[src/rtl/pipelined_cla_adder.sv]
// Pipelined carry-lookahead adder/subtractor: one SEG_W-bit CLA segment per stage,
// carry registered between stages, single global advance for valid/ready flow control.
module pipelined_cla_adder #(
    parameter int WIDTH = 32,
    parameter int SEG_W = 8
) (
    input  logic             clk,
    input  logic             rst,
    input  logic             in_valid,
    output logic             in_ready,
    input  logic [WIDTH-1:0] a,
    input  logic [WIDTH-1:0] b,
    input  logic             cin,
    input  logic             sub,
    output logic             out_valid,
    input  logic             out_ready,
    output logic [WIDTH-1:0] sum,
    output logic             cout,
    output logic             ovf,
    output logic             zero
);
    localparam int NSEG = WIDTH / SEG_W;

    logic adv_s;
    logic ovf_r;
    logic zero_r;

    // Returns {carry into segment MSB, carry out, segment sum}; every carry is a
    // flat generate/propagate lookahead term rather than a ripple chain.
    function automatic logic [SEG_W+1:0] cla_seg(
        input logic [SEG_W-1:0] x,
        input logic [SEG_W-1:0] y,
        input logic             c0
    );
        logic [SEG_W-1:0] g;
        logic [SEG_W-1:0] p;
        logic [SEG_W-1:0] s;
        logic [SEG_W:0]   c;
        logic             acc;
        logic             pp;
        g    = x & y;
        p    = x ^ y;
        c[0] = c0;
        for (int i = 0; i < SEG_W; i++) begin
            acc = g[i];
            pp  = p[i];
            for (int j = i - 1; j >= 0; j--) begin
                acc = acc | (pp & g[j]);
                pp  = pp & p[j];
            end
            c[i+1] = acc | (pp & c0);
        end
        s = p ^ c[SEG_W-1:0];
        return {c[SEG_W-1], c[SEG_W], s};
    endfunction

    assign adv_s    = ~out_valid | out_ready;
    assign in_ready = adv_s;

    for (genvar k = 0; k < NSEG; k++) begin : g_stage
        logic             vld_r;
        logic [WIDTH-1:0] a_r;
        logic [WIDTH-1:0] b_r;
        logic [WIDTH-1:0] s_r;
        logic             c_r;
        logic             v_in_s;
        logic [WIDTH-1:0] a_in_s;
        logic [WIDTH-1:0] b_in_s;
        logic [WIDTH-1:0] s_in_s;
        logic             c_in_s;
        logic [SEG_W+1:0] cla_s;
        logic [WIDTH-1:0] s_nxt_s;
        logic             unused_s;

        if (k == 0) begin : g_head
            // Subtraction folds into the first stage as a + ~b + 1.
            assign v_in_s = in_valid;
            assign a_in_s = a;
            assign b_in_s = sub ? ~b : b;
            assign c_in_s = sub ? 1'b1 : cin;
            assign s_in_s = '0;
        end else begin : g_body
            assign v_in_s = g_stage[k-1].vld_r;
            assign a_in_s = g_stage[k-1].a_r;
            assign b_in_s = g_stage[k-1].b_r;
            assign c_in_s = g_stage[k-1].c_r;
            assign s_in_s = g_stage[k-1].s_r;
        end

        assign cla_s    = cla_seg(a_in_s[k*SEG_W +: SEG_W], b_in_s[k*SEG_W +: SEG_W], c_in_s);
        assign s_nxt_s  = s_in_s | (WIDTH'(cla_s[SEG_W-1:0]) << (k * SEG_W));
        assign unused_s = ^{a_r, b_r, cla_s[SEG_W+1]};

        // Stage register: valid moves on every advance, payload only with a real operation
        always_ff @(posedge clk) begin
            if (rst) begin
                vld_r <= 1'b0;
                a_r   <= '0;
                b_r   <= '0;
                s_r   <= '0;
                c_r   <= 1'b0;
            end else if (adv_s) begin
                vld_r <= v_in_s;
                if (v_in_s) begin
                    a_r <= a_in_s;
                    b_r <= b_in_s;
                    s_r <= s_nxt_s;
                    c_r <= cla_s[SEG_W];
                end
            end
        end

        if (k == NSEG - 1) begin : g_tail
            // Result flags, loaded together with the final stage so they hold across bubbles
            always_ff @(posedge clk) begin
                if (rst) begin
                    ovf_r  <= 1'b0;
                    zero_r <= 1'b0;
                end else if (adv_s && v_in_s) begin
                    ovf_r  <= cla_s[SEG_W+1] ^ cla_s[SEG_W];
                    zero_r <= (s_nxt_s == '0);
                end
            end
        end
    end

    assign out_valid = g_stage[NSEG-1].vld_r;
    assign sum       = g_stage[NSEG-1].s_r;
    assign cout      = g_stage[NSEG-1].c_r;
    assign ovf       = ovf_r;
    assign zero      = zero_r;

endmodule

[config.mk]
export PLATFORM = asap7
export DESIGN_NAME = pipelined_cla_adder
export DESIGN_NICKNAME = d
export VERILOG_FILES = /design/src/rtl/pipelined_cla_adder.sv
export SDC_FILE = /design/constraint.sdc
export NUM_CORES = 1
export LEC_CHECK = 0
export BUFFER_PORTS_ARGS = -buffer_cell BUFx4_ASAP7_75t_R
export CORE_MARGIN = 1.5
export CORE_UTILIZATION = 40
export CORNER = WC
export DETAILED_ROUTE_END_ITERATION = 10
export GPL_TIMING_DRIVEN = 0
export PLACE_DENSITY = 0.61
export SLEW_MARGIN = 20
export SYNTH_ARGS = -nofsm -noshare
export SYNTH_HDL_FRONTEND = slang
export SYNTH_SLANG_ARGS = --single-unit
[constraint.sdc]
# times in ps, capacitances in fF
create_clock -name clk -period 945 [get_ports clk]
set_clock_uncertainty 20 [all_clocks]
set_input_delay 0 -clock clk [delete_from_list [all_inputs] [get_ports clk]]
set_output_delay 0 -clock clk [all_outputs]
set_load 1 [all_outputs]
# Word level (Yosys, flattened, before mapping)
# Index checks and enable logic that the tools add are counted.
word_totals:
  reg_bits: 306
  in_bits: 70
  output_inout_bits: 37
  elab_cells: 447
op_classes:
  mux: 2
  bitwise: 419
  n_reduce_logical: 6
ops:
  columns: ["operator", "count"]
  rows:
  - ["$and 1x1->1", 256]
  - ["$or 1x1->1", 145]
  - ["$xor 8x8->8", 8]
  - ["$and 8x8->8", 4]
  - ["$logic_not 32->1", 1]
  - ["$mux 32", 1]
  - ["$not 32->32", 1]
  - ["$or 32x24->32", 1]
  - ["$or 32x32->32", 1]
  - ["$or 8x16->16", 1]
  - ["$reduce_and 2->1", 4]
  - ["$logic_and 1x1->1", 1]
  - ["$mux 1", 1]
  - ["$not 1->1", 1]
  - ["$xor 1x1->1", 1]

# Logic depth before layout (Yosys ltp)
# Gate-level depths: netlist (run 1).
logic_depth:
  ltp_word: 12
  ltp_mapped: 14
  depth_no_buf: 12

# Worst setup path after synthesis (run 1)
# No wires, ideal clock.
synth_timing:
  kind: "reg2reg"
  from: "reg g_stage[2].b_r[24]"
  to: "reg zero_r, in the netlist zero"
  setup_time_ps: 27.3
  arrival_ps: 580.5
  required_ps: 897.7
  slack_ps: 317.2
  path_stages_with_launch: 14
  synth_period_minus_slack_ps: 627.8
  cell_sequence: "DFFHQNx1 INVx1 FAx1 INVx1 FAx1 INVx1 FAx1 XNOR2x2 XNOR2x2 AND5x1 AND5x1 OA211x2 AO32x1 BUFx3"
synth_between:
  elab_chain_len: 7
  word_cells_on_any_way: 37
  classes_between: "bitwise (36); reduce/logical (1)"
synth_rtl:
  columns: ["item", "line", "rtl"]
  rows:
  - ["start, declared", "63", "logic [WIDTH-1:0] b_r;"]
  - ["start signal, assigned", "106", "b_r <= b_in_s;"]
  - ["$and 8x8->8 or $xor 8x8->8 (tied branches)", "41, 42", null]
  - ["$and 1x1->1, on equally long branches", "48, 49", null]
  - ["$or 1x1->1 or $and 1x1->1 (tied branches)", "48, 51", null]
  - ["$or 1x1->1", "51", "c[i+1] = acc | (pp & c0);"]
  - ["$xor 8x8->8 *", "53", "s = p ^ c[SEG_W-1:0];"]
  - ["$or 32x32->32 *", "91", "assign s_nxt_s = s_in_s | (WIDTH'(cla_s[SEG_W-1:0]) << (k * SEG_W));"]
  - ["$logic_not 32->1 *", "121", "zero_r <= (s_nxt_s == '0);"]
  - ["end signal, assigned", "121", null]
  - ["end, declared", "26", "logic zero_r;"]
# Every way passes the cells marked *; elsewhere a longest branch is shown, timed or not.
# A chain may end at the register's enable or synchronous reset.

# Final worst setup path (run 1)
# Ends and elaborated chain as after synthesis.

==> results.yml, run 1 <==
global_route:
  grt_first_pass_wirelength_mm: 4.37
  grt_use_total_pct: 7.41
  grt_pass1_vias: 8499
  grt_max_degree: 22
  grt-ovfl-total: 0
setup_path:
  crit_required_ps: 1032
  critPathLaunch: "g_stage[2].b_r[24]"
  crit_type: "flop to flop"
  critPathArrivalTime_ps: 780
  startpoint_type: "flop"
  rr_startpoint: "g_stage[2].b_r[24]"
  worstPathMaxFanout: 2
  end_kind: "flop"
place:
  gp_congestion: 0.565
  io_buffers: 104
  dpl.hpwl_mm: 2.22
  dp_slack_ps: 248
sta:
  slew_headroom_pct: 54.7
  tns_ps: 0
  drv_slew: 0
  clock.fmax_mhz: 1440
  max_slew.worst_pin.slew_ps: 145
  period_share_pct: 73.4
  rsz0062_at_grt: "no"
  setup_viol: 0
  finalHoldViolations: 0
  period_minus_slack_ps: 693
  setup_slack_ps: 252
pwr:
  p_leak_nw: 2230
  vdd_drop_max_mv: 1.22
  powerDensity_mw_per_mm2: 2740
layout:
  layout.nets: 1439
  area_delta_synth_final_pct: 23.1
  drive_gt1_share_pct: 59.2
  final_cell_mix: "BUFx2, DFFHQNx1, OA211x2"
  diodes: 0
  final_common_cell: "BUFx2"
die:
  rows: 68
  core_um2: 341
  start_util_pct: 40.7
  die_h_um: 21.6
  io_pins: 107
  die-area_um2: 468
  dieWidth_um: 21.6
synthesis:
  syn_area_um2: 139
  yosysSeqAreaShare_pct: 39.0
  synth_cells: 1095
  ys_seq_elements: 186
  yosysWarnings: 1
  syn_nets: 1184
  ys_types: 35
  avgSynthCellArea_um2: 0.127
route:
  vias_per_cell: 6.30
  m3_length_mm: 1.34
  routed_wl_mm: 2.84
  drt-initial-drc-count: 197
  ant_nets: 0
  vias: 9441
  drt_pass1_iterations: 3
  drcViolationCount: 0
  dr_wl_m4_um: 190
  wl_m2_mm: 1.25
  avgRoutedWirePerCell_um: 1.89
clock_tree:
  clockBufferDepth: 2
  cts_setup_buffers: 0
  cts_tree: "built"
  clk_pin_slew_worst_paths_ps: 30
  numCtsBuffers: 17
  cts_root_buffer: "BUFx4"
  htree_levels: 4
  clk_latency_ps: 130
  clock_sinks: 186
worst_hold_path:
  worstHoldStart: "a[8]"
  hold_path_class: "input port to flop"
job:
  drv_cap: 0
status:
  outcome: "finished clean"
## registers in the layout, indices dropped and copies added (netlist names)
name	cells
out_valid	1
g_stage.s_r	48
zero	1
g_stage.a_r	48
g_stage.vld_r	3
cout	1
g_stage.b_r	48
ovf	1
g_stage.c_r	3
sum	32
## through the flow
stage	total power [mW]	utilization, %	cells	hold slack [ps]	area (µm²)
after floorplan	0.284	-	1095	7.05	139
after global placement	0.303	45.0	1335	25.8	154
after detailed placement	0.304	45.0	1335	26.0	154
after CTS	0.471	50.2	1499	1.68	171
after global routing	0.482	50.2	1499	0.853	171
final	0.468	50.2	1499	6.63	171
## where the power goes
group	leakage [nW]	internal (mW)	switching, mW	total [mW]
Sequential	506	0.199	0.00883	0.208
Combinational	1610	0.0570	0.0379	0.0965
Clock	119	0.0790	0.0847	0.164
Total	2230	0.335	0.131	0.468
## area by class of cell
cell class | count | area (µm²)
Buffer | 237 | 17.5
Clock buffer | 18 | 3.81
Clock inverter | 14 | 4.16
Fill cell | 1716 | 170
Inverter | 133 | 5.86
Multi-Input combinational cell | 539 | 61.4
Sequential cell | 186 | 54.2
Tap cell | 136 | 3.97
Timing Repair Buffer | 236 | 20.2
## path summary, 6_finish.rpt
check / slack [ps] / to / depth (start not counted)
hold / removal: 7 / g_stage[0].a_r[8] / 6
hold reg to reg: 63 / sum[26] / 1
setup / recovery: 252 / zero / 11
setup reg to reg: 252 / zero / 11
## metal layers
metal | GRT usage [%] | share of wire (%) | vias to the layer above
M6 | 0 | 0 | 0
M2 | 17.8 | 44 | 5156
M1 | - | - | 3884
M5 | 1.47 | 2.0 | 0
M4 | 2.16 | 6.7 | 61
M3 | 14.6 | 47 | 340
M7 | 0 | 0 | -
## logic make-up (layout without fill, tap and decap cells)
logic type,count (synthesis),in the layout,synth area share [%]
AO/OA/AOI/OAI,221,221,18.8
flip-flops,186,186,39.0
adder cells (fa/ha/maj),36,36,4.40
XOR/XNOR,56,56,6.46
buffers and inverters,370,638,16.8
AND/OR/NAND/NOR,226,226,14.5
## worst max-delay path: stages (launching register included)
cell	delay [ps]
DFFHQNx1	77
INVx1	26
FAx1	49
INVx1	32
FAx1	117
AND4x1	63
AND5x1	63
AND5x1	62
AND5x1	63
OA211x2	41
AO32x1	35
BUFx3	25
## cell usage after synthesis
master | instances | area share (%)
OA211x2 | 180 | 15
AOI21x1 | 7 | 0.59
XOR2x2 | 30 | 3.5
DFFHQNx1 | 186 | 39
OR2x2 | 18 | 1.1
OA21x2 | 10 | 0.73
MAJx2 | 17 | 1.6
AO21x1 | 6 | 0.38
OR4x1 | 2 | 0.15
BUFx2 | 230 | 12
AOI22x1 | 2 | 0.21
AND3x1 | 5 | 0.31
BUFx3 | 5 | 0.31
AO22x1 | 1 | 0.094
NAND2x1 | 160 | 10
AND5x1 | 5 | 0.42
OA22x2 | 5 | 0.52
NOR3x1 | 1 | 0.12
AND3x4 | 1 | 0.15
AO32x1 | 1 | 0.084
BUFx6f | 2 | 0.21
OA31x2 | 1 | 0.16
AND2x2 | 11 | 0.69
XNOR2x2 | 26 | 3.0
AO221x1 | 2 | 0.21
OR3x1 | 11 | 0.69
INVx2 | 1 | 0.042
AOI211x1 | 3 | 0.38
NOR2x1 | 8 | 0.50
FAx1 | 19 | 2.8
AND4x1 | 4 | 0.29
INVx1 | 131 | 4.1
AO222x2 | 1 | 0.13
INVx3 | 1 | 0.052
OAI21x1 | 2 | 0.17
## what timing repair did
item / CTS / global route
setup endpoints to repair: 0 / 0
hold endpoints to repair: 62 / 0
gates resized for setup: 0 / 0
hold buffers: 132 / 0
Note: power is estimated with default switching activity, not from simulation.
==> run 2, diff against run 1 <==
- PLACE_DENSITY: 0.61 -> 0.63
- clock period: 945 -> 590 ps (I/O delays scaled with it)
==> run 2 against run 1 <==
  * Setup slack lost 290 ps
  * Maximum frequency rose by 9.6%
  * Non-clock buffer count decreased by 1
  * Die area stayed put
  * Via count rose by 0.36%
  * Power is 60% higher
  * Global-route usage is essentially flat
  * The run now ends with negative setup slack unresolved
  * Routed wire length up 0.56%
  * Flip-flop and latch count stayed put
  * First-iteration DRC count down 4.6%
  * Core utilization down 0.20 points
==> results.yml, run 2 (same netlist as run 1, synthesis figures left out) <==
sta:
  hold_slack_ps: 5.03
  period_share_pct: 107
  clock.fmax_mhz: 1580
  finalHoldViolations: 0
  drv_slew: 0
  rsz0062_at_grt: "yes"
  tns_ps: -58.0
  slew_headroom_pct: 62.4
  setup_slack_ps: -42.4
  max_slew.worst_pin.slew_ps: 120
  period_minus_slack_ps: 632
  setup_viol: 4
setup_path:
  crit_family: "simple AND/OR/NAND/NOR gates"
  critPathMaxStageDelay_ps: 88
  crit_chain: "INVx2, FAx1, INVx1, FAx1, AND4x1, AND5x1, AND5x1, AND5x1, OA211x2, AO32x1"
  critPathArrivalTime_ps: 716
  crit_required_ps: 673
  cp_common_cell: "AND5x1"
  end_kind: "flop"
  worstPathMaxFanout: 2
  crit_buf_inv: 2
  crit_type: "flop to flop"
  crit_slowest_cell: "FAx1"
  startpoint_type: "flop"
clock_tree:
  clockBufferDepth: 2
  clk_latency_ps: 128
  numCtsBuffers: 17
  clock_sinks: 186
  cts_tree: "built"
  clk_pin_slew_worst_paths_ps: 28
  cts_root_buffer: "BUFx4"
  htree_levels: 4
global_route:
  grt_first_pass_wirelength_mm: 4.40
  grt-ovfl-total: 0
  grt_pass1_vias: 8544
  grt_max_degree: 20
  grt_use_total_pct: 7.45
status:
  outcome: "finished with violations"
  violations: "negative setup slack"
die:
  dieWidth_um: 21.6
  die-area_um2: 468
  rows: 68
  core_um2: 341
  io_pins: 107
  start_util_pct: 40.7
  die_h_um: 21.6
route:
  routed_wl_mm: 2.86
  drt-initial-drc-count: 188
  ant_nets: 0
  drt_pass1_iterations: 4
  m3_length_mm: 1.35
  avgRoutedWirePerCell_um: 1.91
  dr_wl_m4_um: 194
  drcViolationCount: 0
  vias: 9475
  wl_m2_mm: 1.24
  vias_per_cell: 6.33
place:
  io_buffers: 104
  gp_congestion: 0.564
  dpl.hpwl_mm: 2.21
  placed_area_um2: 154
layout:
  drive_gt1_share_pct: 59.5
  final_common_cell: "BUFx2"
  final_cell_mix: "BUFx2, DFFHQNx1, OA211x2"
  diodes: 0
  area_delta_synth_final_pct: 22.7
  layout.nets: 1438
  largestRegisters: "g_stage.a_r (48), g_stage.b_r (48), g_stage.s_r (48)"
  fin_area_um2: 170
job:
  drv_cap: 0
pwr:
  vdd_drop_max_mv: 1.78
  p_leak_nw: 2240
  powerDensity_mw_per_mm2: 4400
  p_total_mw: 0.750
worst_hold_path:
  hold_path_class: "input port to flop"
-- run 2: cell types whose count changed in the layout (fill, tap and decap cells not counted), sizes merged --
| cell | change |
|---|---|
| INV | +3 |
| CKINVDC | -4 |
-- run 2: what timing repair did --
item | 4_1_cts | 5_1_grt
endpoints found under the hold margin | 63 | 0
endpoints found under the setup margin | 4 | 8
setup buffers | 6 | 1
pin swaps | 21 | 25
gates resized for setup | 5 | 3
hold buffers | 132 | 0
-- run 2: cell type report --
class                   instances  area [µm²]
plain buffers                 229        16.9
clock buffers                  19        4.24
clock inverters                13        2.99
fillers                      1734         171
inverters                     133        5.95
multi-input cells             539        61.4
flip-flops and latches        186        54.2
well taps                     136        3.97
repair buffers                243        20.8
-- run 2: power by group --
group	switching [mW]	internal (mW)	total, mW
clock network	0.127	0.135	0.262
logic	0.0610	0.0914	0.154
registers	0.0142	0.319	0.333
total	0.202	0.545	0.750
-- run 2: tightest hold or removal path, stage by stage --
cell and delay, ps:
BUFx2 20, BUFx4 32, XNOR2x2 31, NAND2x1 11
OA211x2 49, BUFx2 29
-- run 2: path summary, 6_finish.rpt --
path,startpoint,to,slack (ps),cells past startpoint
hold / removal,b[29],g_stage[0].b_r[29],5,6
setup / recovery,g_stage[2].a_r[24],zero,-42,10
setup reg to reg,g_stage[2].a_r[24],zero,-42,10
hold reg to reg,sum[26],sum[26],58,1
-- run 2: stage by stage --
stage	setup slack (ps)	std cells	util, %
5_1_grt	-57.7	1498	50.0
2_1_floorplan	-36.2	1095	-
4_1_cts	-54.0	1501	50.0
3_5_place_dp	-94.0	1335	45.0
6_report	-42.4	1498	50.0
3_3_place_gp	-95.1	1335	45.0
-- run 2: routing by layer --
layer  part of all wire [%]  up-vias  GRT usage (%)
M6                        0        0              0
M5                      2.5        0           1.73
M1                        -     3880              -
M4                      6.8       61           1.80
M3                       47      354           14.8
M7                        0        -              0
M2                       43     5180           18.0
==> run 3, diff against run 2 <==
- SKIP_CTS_REPAIR_TIMING: not set -> 1
==> run 3 against run 2 <==
  * The run still ends with negative setup slack unresolved
  * Worst hold slack gained 0.53 ps
  * First-iteration DRC count decreased by 11%
  * Critical path type unchanged
  * Cell area about the same
  * Maximum frequency shrank 1.5%
  * Clock-buffer cell count is the same
  * Largest power group unchanged
  * Combinational power about the same
  * Critical endpoint unchanged
==> results.yml, run 3 (same netlist as run 1, synthesis figures left out) <==
status:
  violations: "negative setup slack"
  outcome: "finished with violations"
layout:
  drive_gt1_share_pct: 59.6
  nFillCells: 1734
  layout.nets: 1436
  ff_latch_area_um2: 54.2
  area_delta_synth_final_pct: 22.6
  multi_input_area_um2: 61.4
  largestRegisters: "g_stage.a_r (48), g_stage.b_r (48), g_stage.s_r (48)"
  final_cell_mix: "BUFx2, DFFHQNx1, OA211x2"
  diodes: 0
  final_common_cell: "BUFx2"
route:
  ant_nets: 0
  vias_per_cell: 6.34
  drt_pass1_iterations: 4
  wl_m2_mm: 1.25
  vias: 9480
  m3_length_mm: 1.34
  drt-initial-drc-count: 168
  dr_wl_m4_um: 192
  drcViolationCount: 0
  routed_wl_mm: 2.85
  avgRoutedWirePerCell_um: 1.91
sta:
  clock.fmax_mhz: 1560
  drv_slew: 0
  slew_headroom_pct: 63.3
  setup_slack_ps: -51.9
  tns_ps: -82.2
  period_minus_slack_ps: 642
  finalHoldViolations: 0
  rsz0062_at_grt: "yes"
  max_slew.worst_pin.slew_ps: 118
  period_share_pct: 109
  setup_viol: 4
clock_tree:
  clockBufferDepth: 2
  cts_tree: "built"
  clk_pin_slew_worst_paths_ps: 28
  numCtsBuffers: 17
  clk_latency_ps: 128
  cts_root_buffer: "BUFx4"
  clock_sinks: 186
  htree_levels: 4
global_route:
  grt_max_degree: 20
  grt_pass1_vias: 7877
  grt_use_total_pct: 7.14
  grt_first_pass_wirelength_mm: 4.19
  grt-ovfl-total: 0
pwr:
  powerDensity_mw_per_mm2: 4400
  p_leak_nw: 2230
  p_total_mw: 0.750
  vdd_drop_max_mv: 1.78
place:
  gp_congestion: 0.564
  dpl.hpwl_mm: 2.21
  dp_slack_ps: -94.0
  io_buffers: 104
setup_path:
  path_depth: 12
  critPathArrivalTime_ps: 726
  rr_startpoint: "g_stage[2].b_r[24]"
  startpoint_type: "flop"
  critPathLaunch: "g_stage[2].b_r[24]"
  crit_required_ps: 674
  crit_buf_inv: 3
  crit_type: "flop to flop"
  crit_family: "simple AND/OR/NAND/NOR gates"
  rr_endpoint: "zero"
  endpoint: "zero"
  end_kind: "flop"
  critPathMaxStageDelay_ps: 82
  worstPathMaxFanout: 2
  ff2ff_path_depth: 12
  ff2ff_setup_slack_ps: -52
  crit_slowest_cell: "DFFHQNx1"
  cp_common_cell: "FAx1"
  crit_chain: "INVx2, FAx1, INVx1, FAx1, INVx1, FAx1, XNOR2x2, XNOR2x2, AND5x1, AND5x1, OA211x2, AO32x1"
die:
  die_h_um: 21.6
  rows: 68
  io_pins: 107
  dieWidth_um: 21.6
  die-area_um2: 468
  start_util_pct: 40.7
  core_um2: 341
worst_hold_path:
  hold_path_class: "input port to flop"
job:
  drv_cap: 0
-- run 3: changes by cell type in the layout (fill, tap and decap cells not counted), sizes merged --
cell  change
BUF       -2
-- run 3: stage by stage --
step	instance area, µm²	hold WS (ps)	cells	utilization [%]
after floorplan	139	7.05	1095	-
after global placement	154	23.1	1335	45.0
after detailed placement	154	24.0	1335	45.0
after CTS	161	-114	1367	47.2
after global routing	170	0.719	1496	49.9
final	170	5.56	1496	49.9
-- run 3: where the power goes --
group / internal, mW / switching, mW / total, mW
Clock: 0.135 / 0.127 / 0.262
Combinational: 0.0913 / 0.0609 / 0.154
Sequential: 0.319 / 0.0142 / 0.333
-- run 3: worst register-to-register path, stage by stage (launching register included) --
cell      delay [ps]
DFFHQNx1          82
INVx2             20
FAx1              45
INVx1             33
FAx1              37
INVx1             29
FAx1              40
XNOR2x2           65
XNOR2x2           47
AND5x1            60
AND5x1            64
OA211x2           42
AO32x1            37
-- run 3: worst min path at each step --
| stage | start | endpoint | slack [ps] | depth (start not counted) |
|---|---|---|---|---|
| 2_1_floorplan | rst | out_valid | 7 | 2 |
| 3_3_place_gp | rst | sum[31] | 23 | 2 |
| 3_5_place_dp | rst | sum[31] | 24 | 2 |
| 4_1_cts | rst | sum[31] | -114 | 2 |
| 5_1_grt | a[2] | g_stage[0].s_r[2] | 0.7 | 5 |
| 6_report | b[29] | g_stage[0].b_r[29] | 6 | 6 |
-- run 3: cell type report --
class                      instances  area share (%)
clock inverter                    13            1.76
inverter                         133            3.49
tap                              136            2.33
sequential                       186            31.9
buffer                           229            9.93
timing repair buffer             241            12.1
multi-input combinational        539            36.0
clock buffer                      19            2.49
-- run 3: metal layers --
metal	part of all wire, %	vias up	GRT usage, %
M1	-	3877	-
M2	44	5186	17.6
M3	47	360	13.7
M4	6.7	57	1.85
M5	2.5	0	1.64
M6	0	0	0
M7	0	-	0
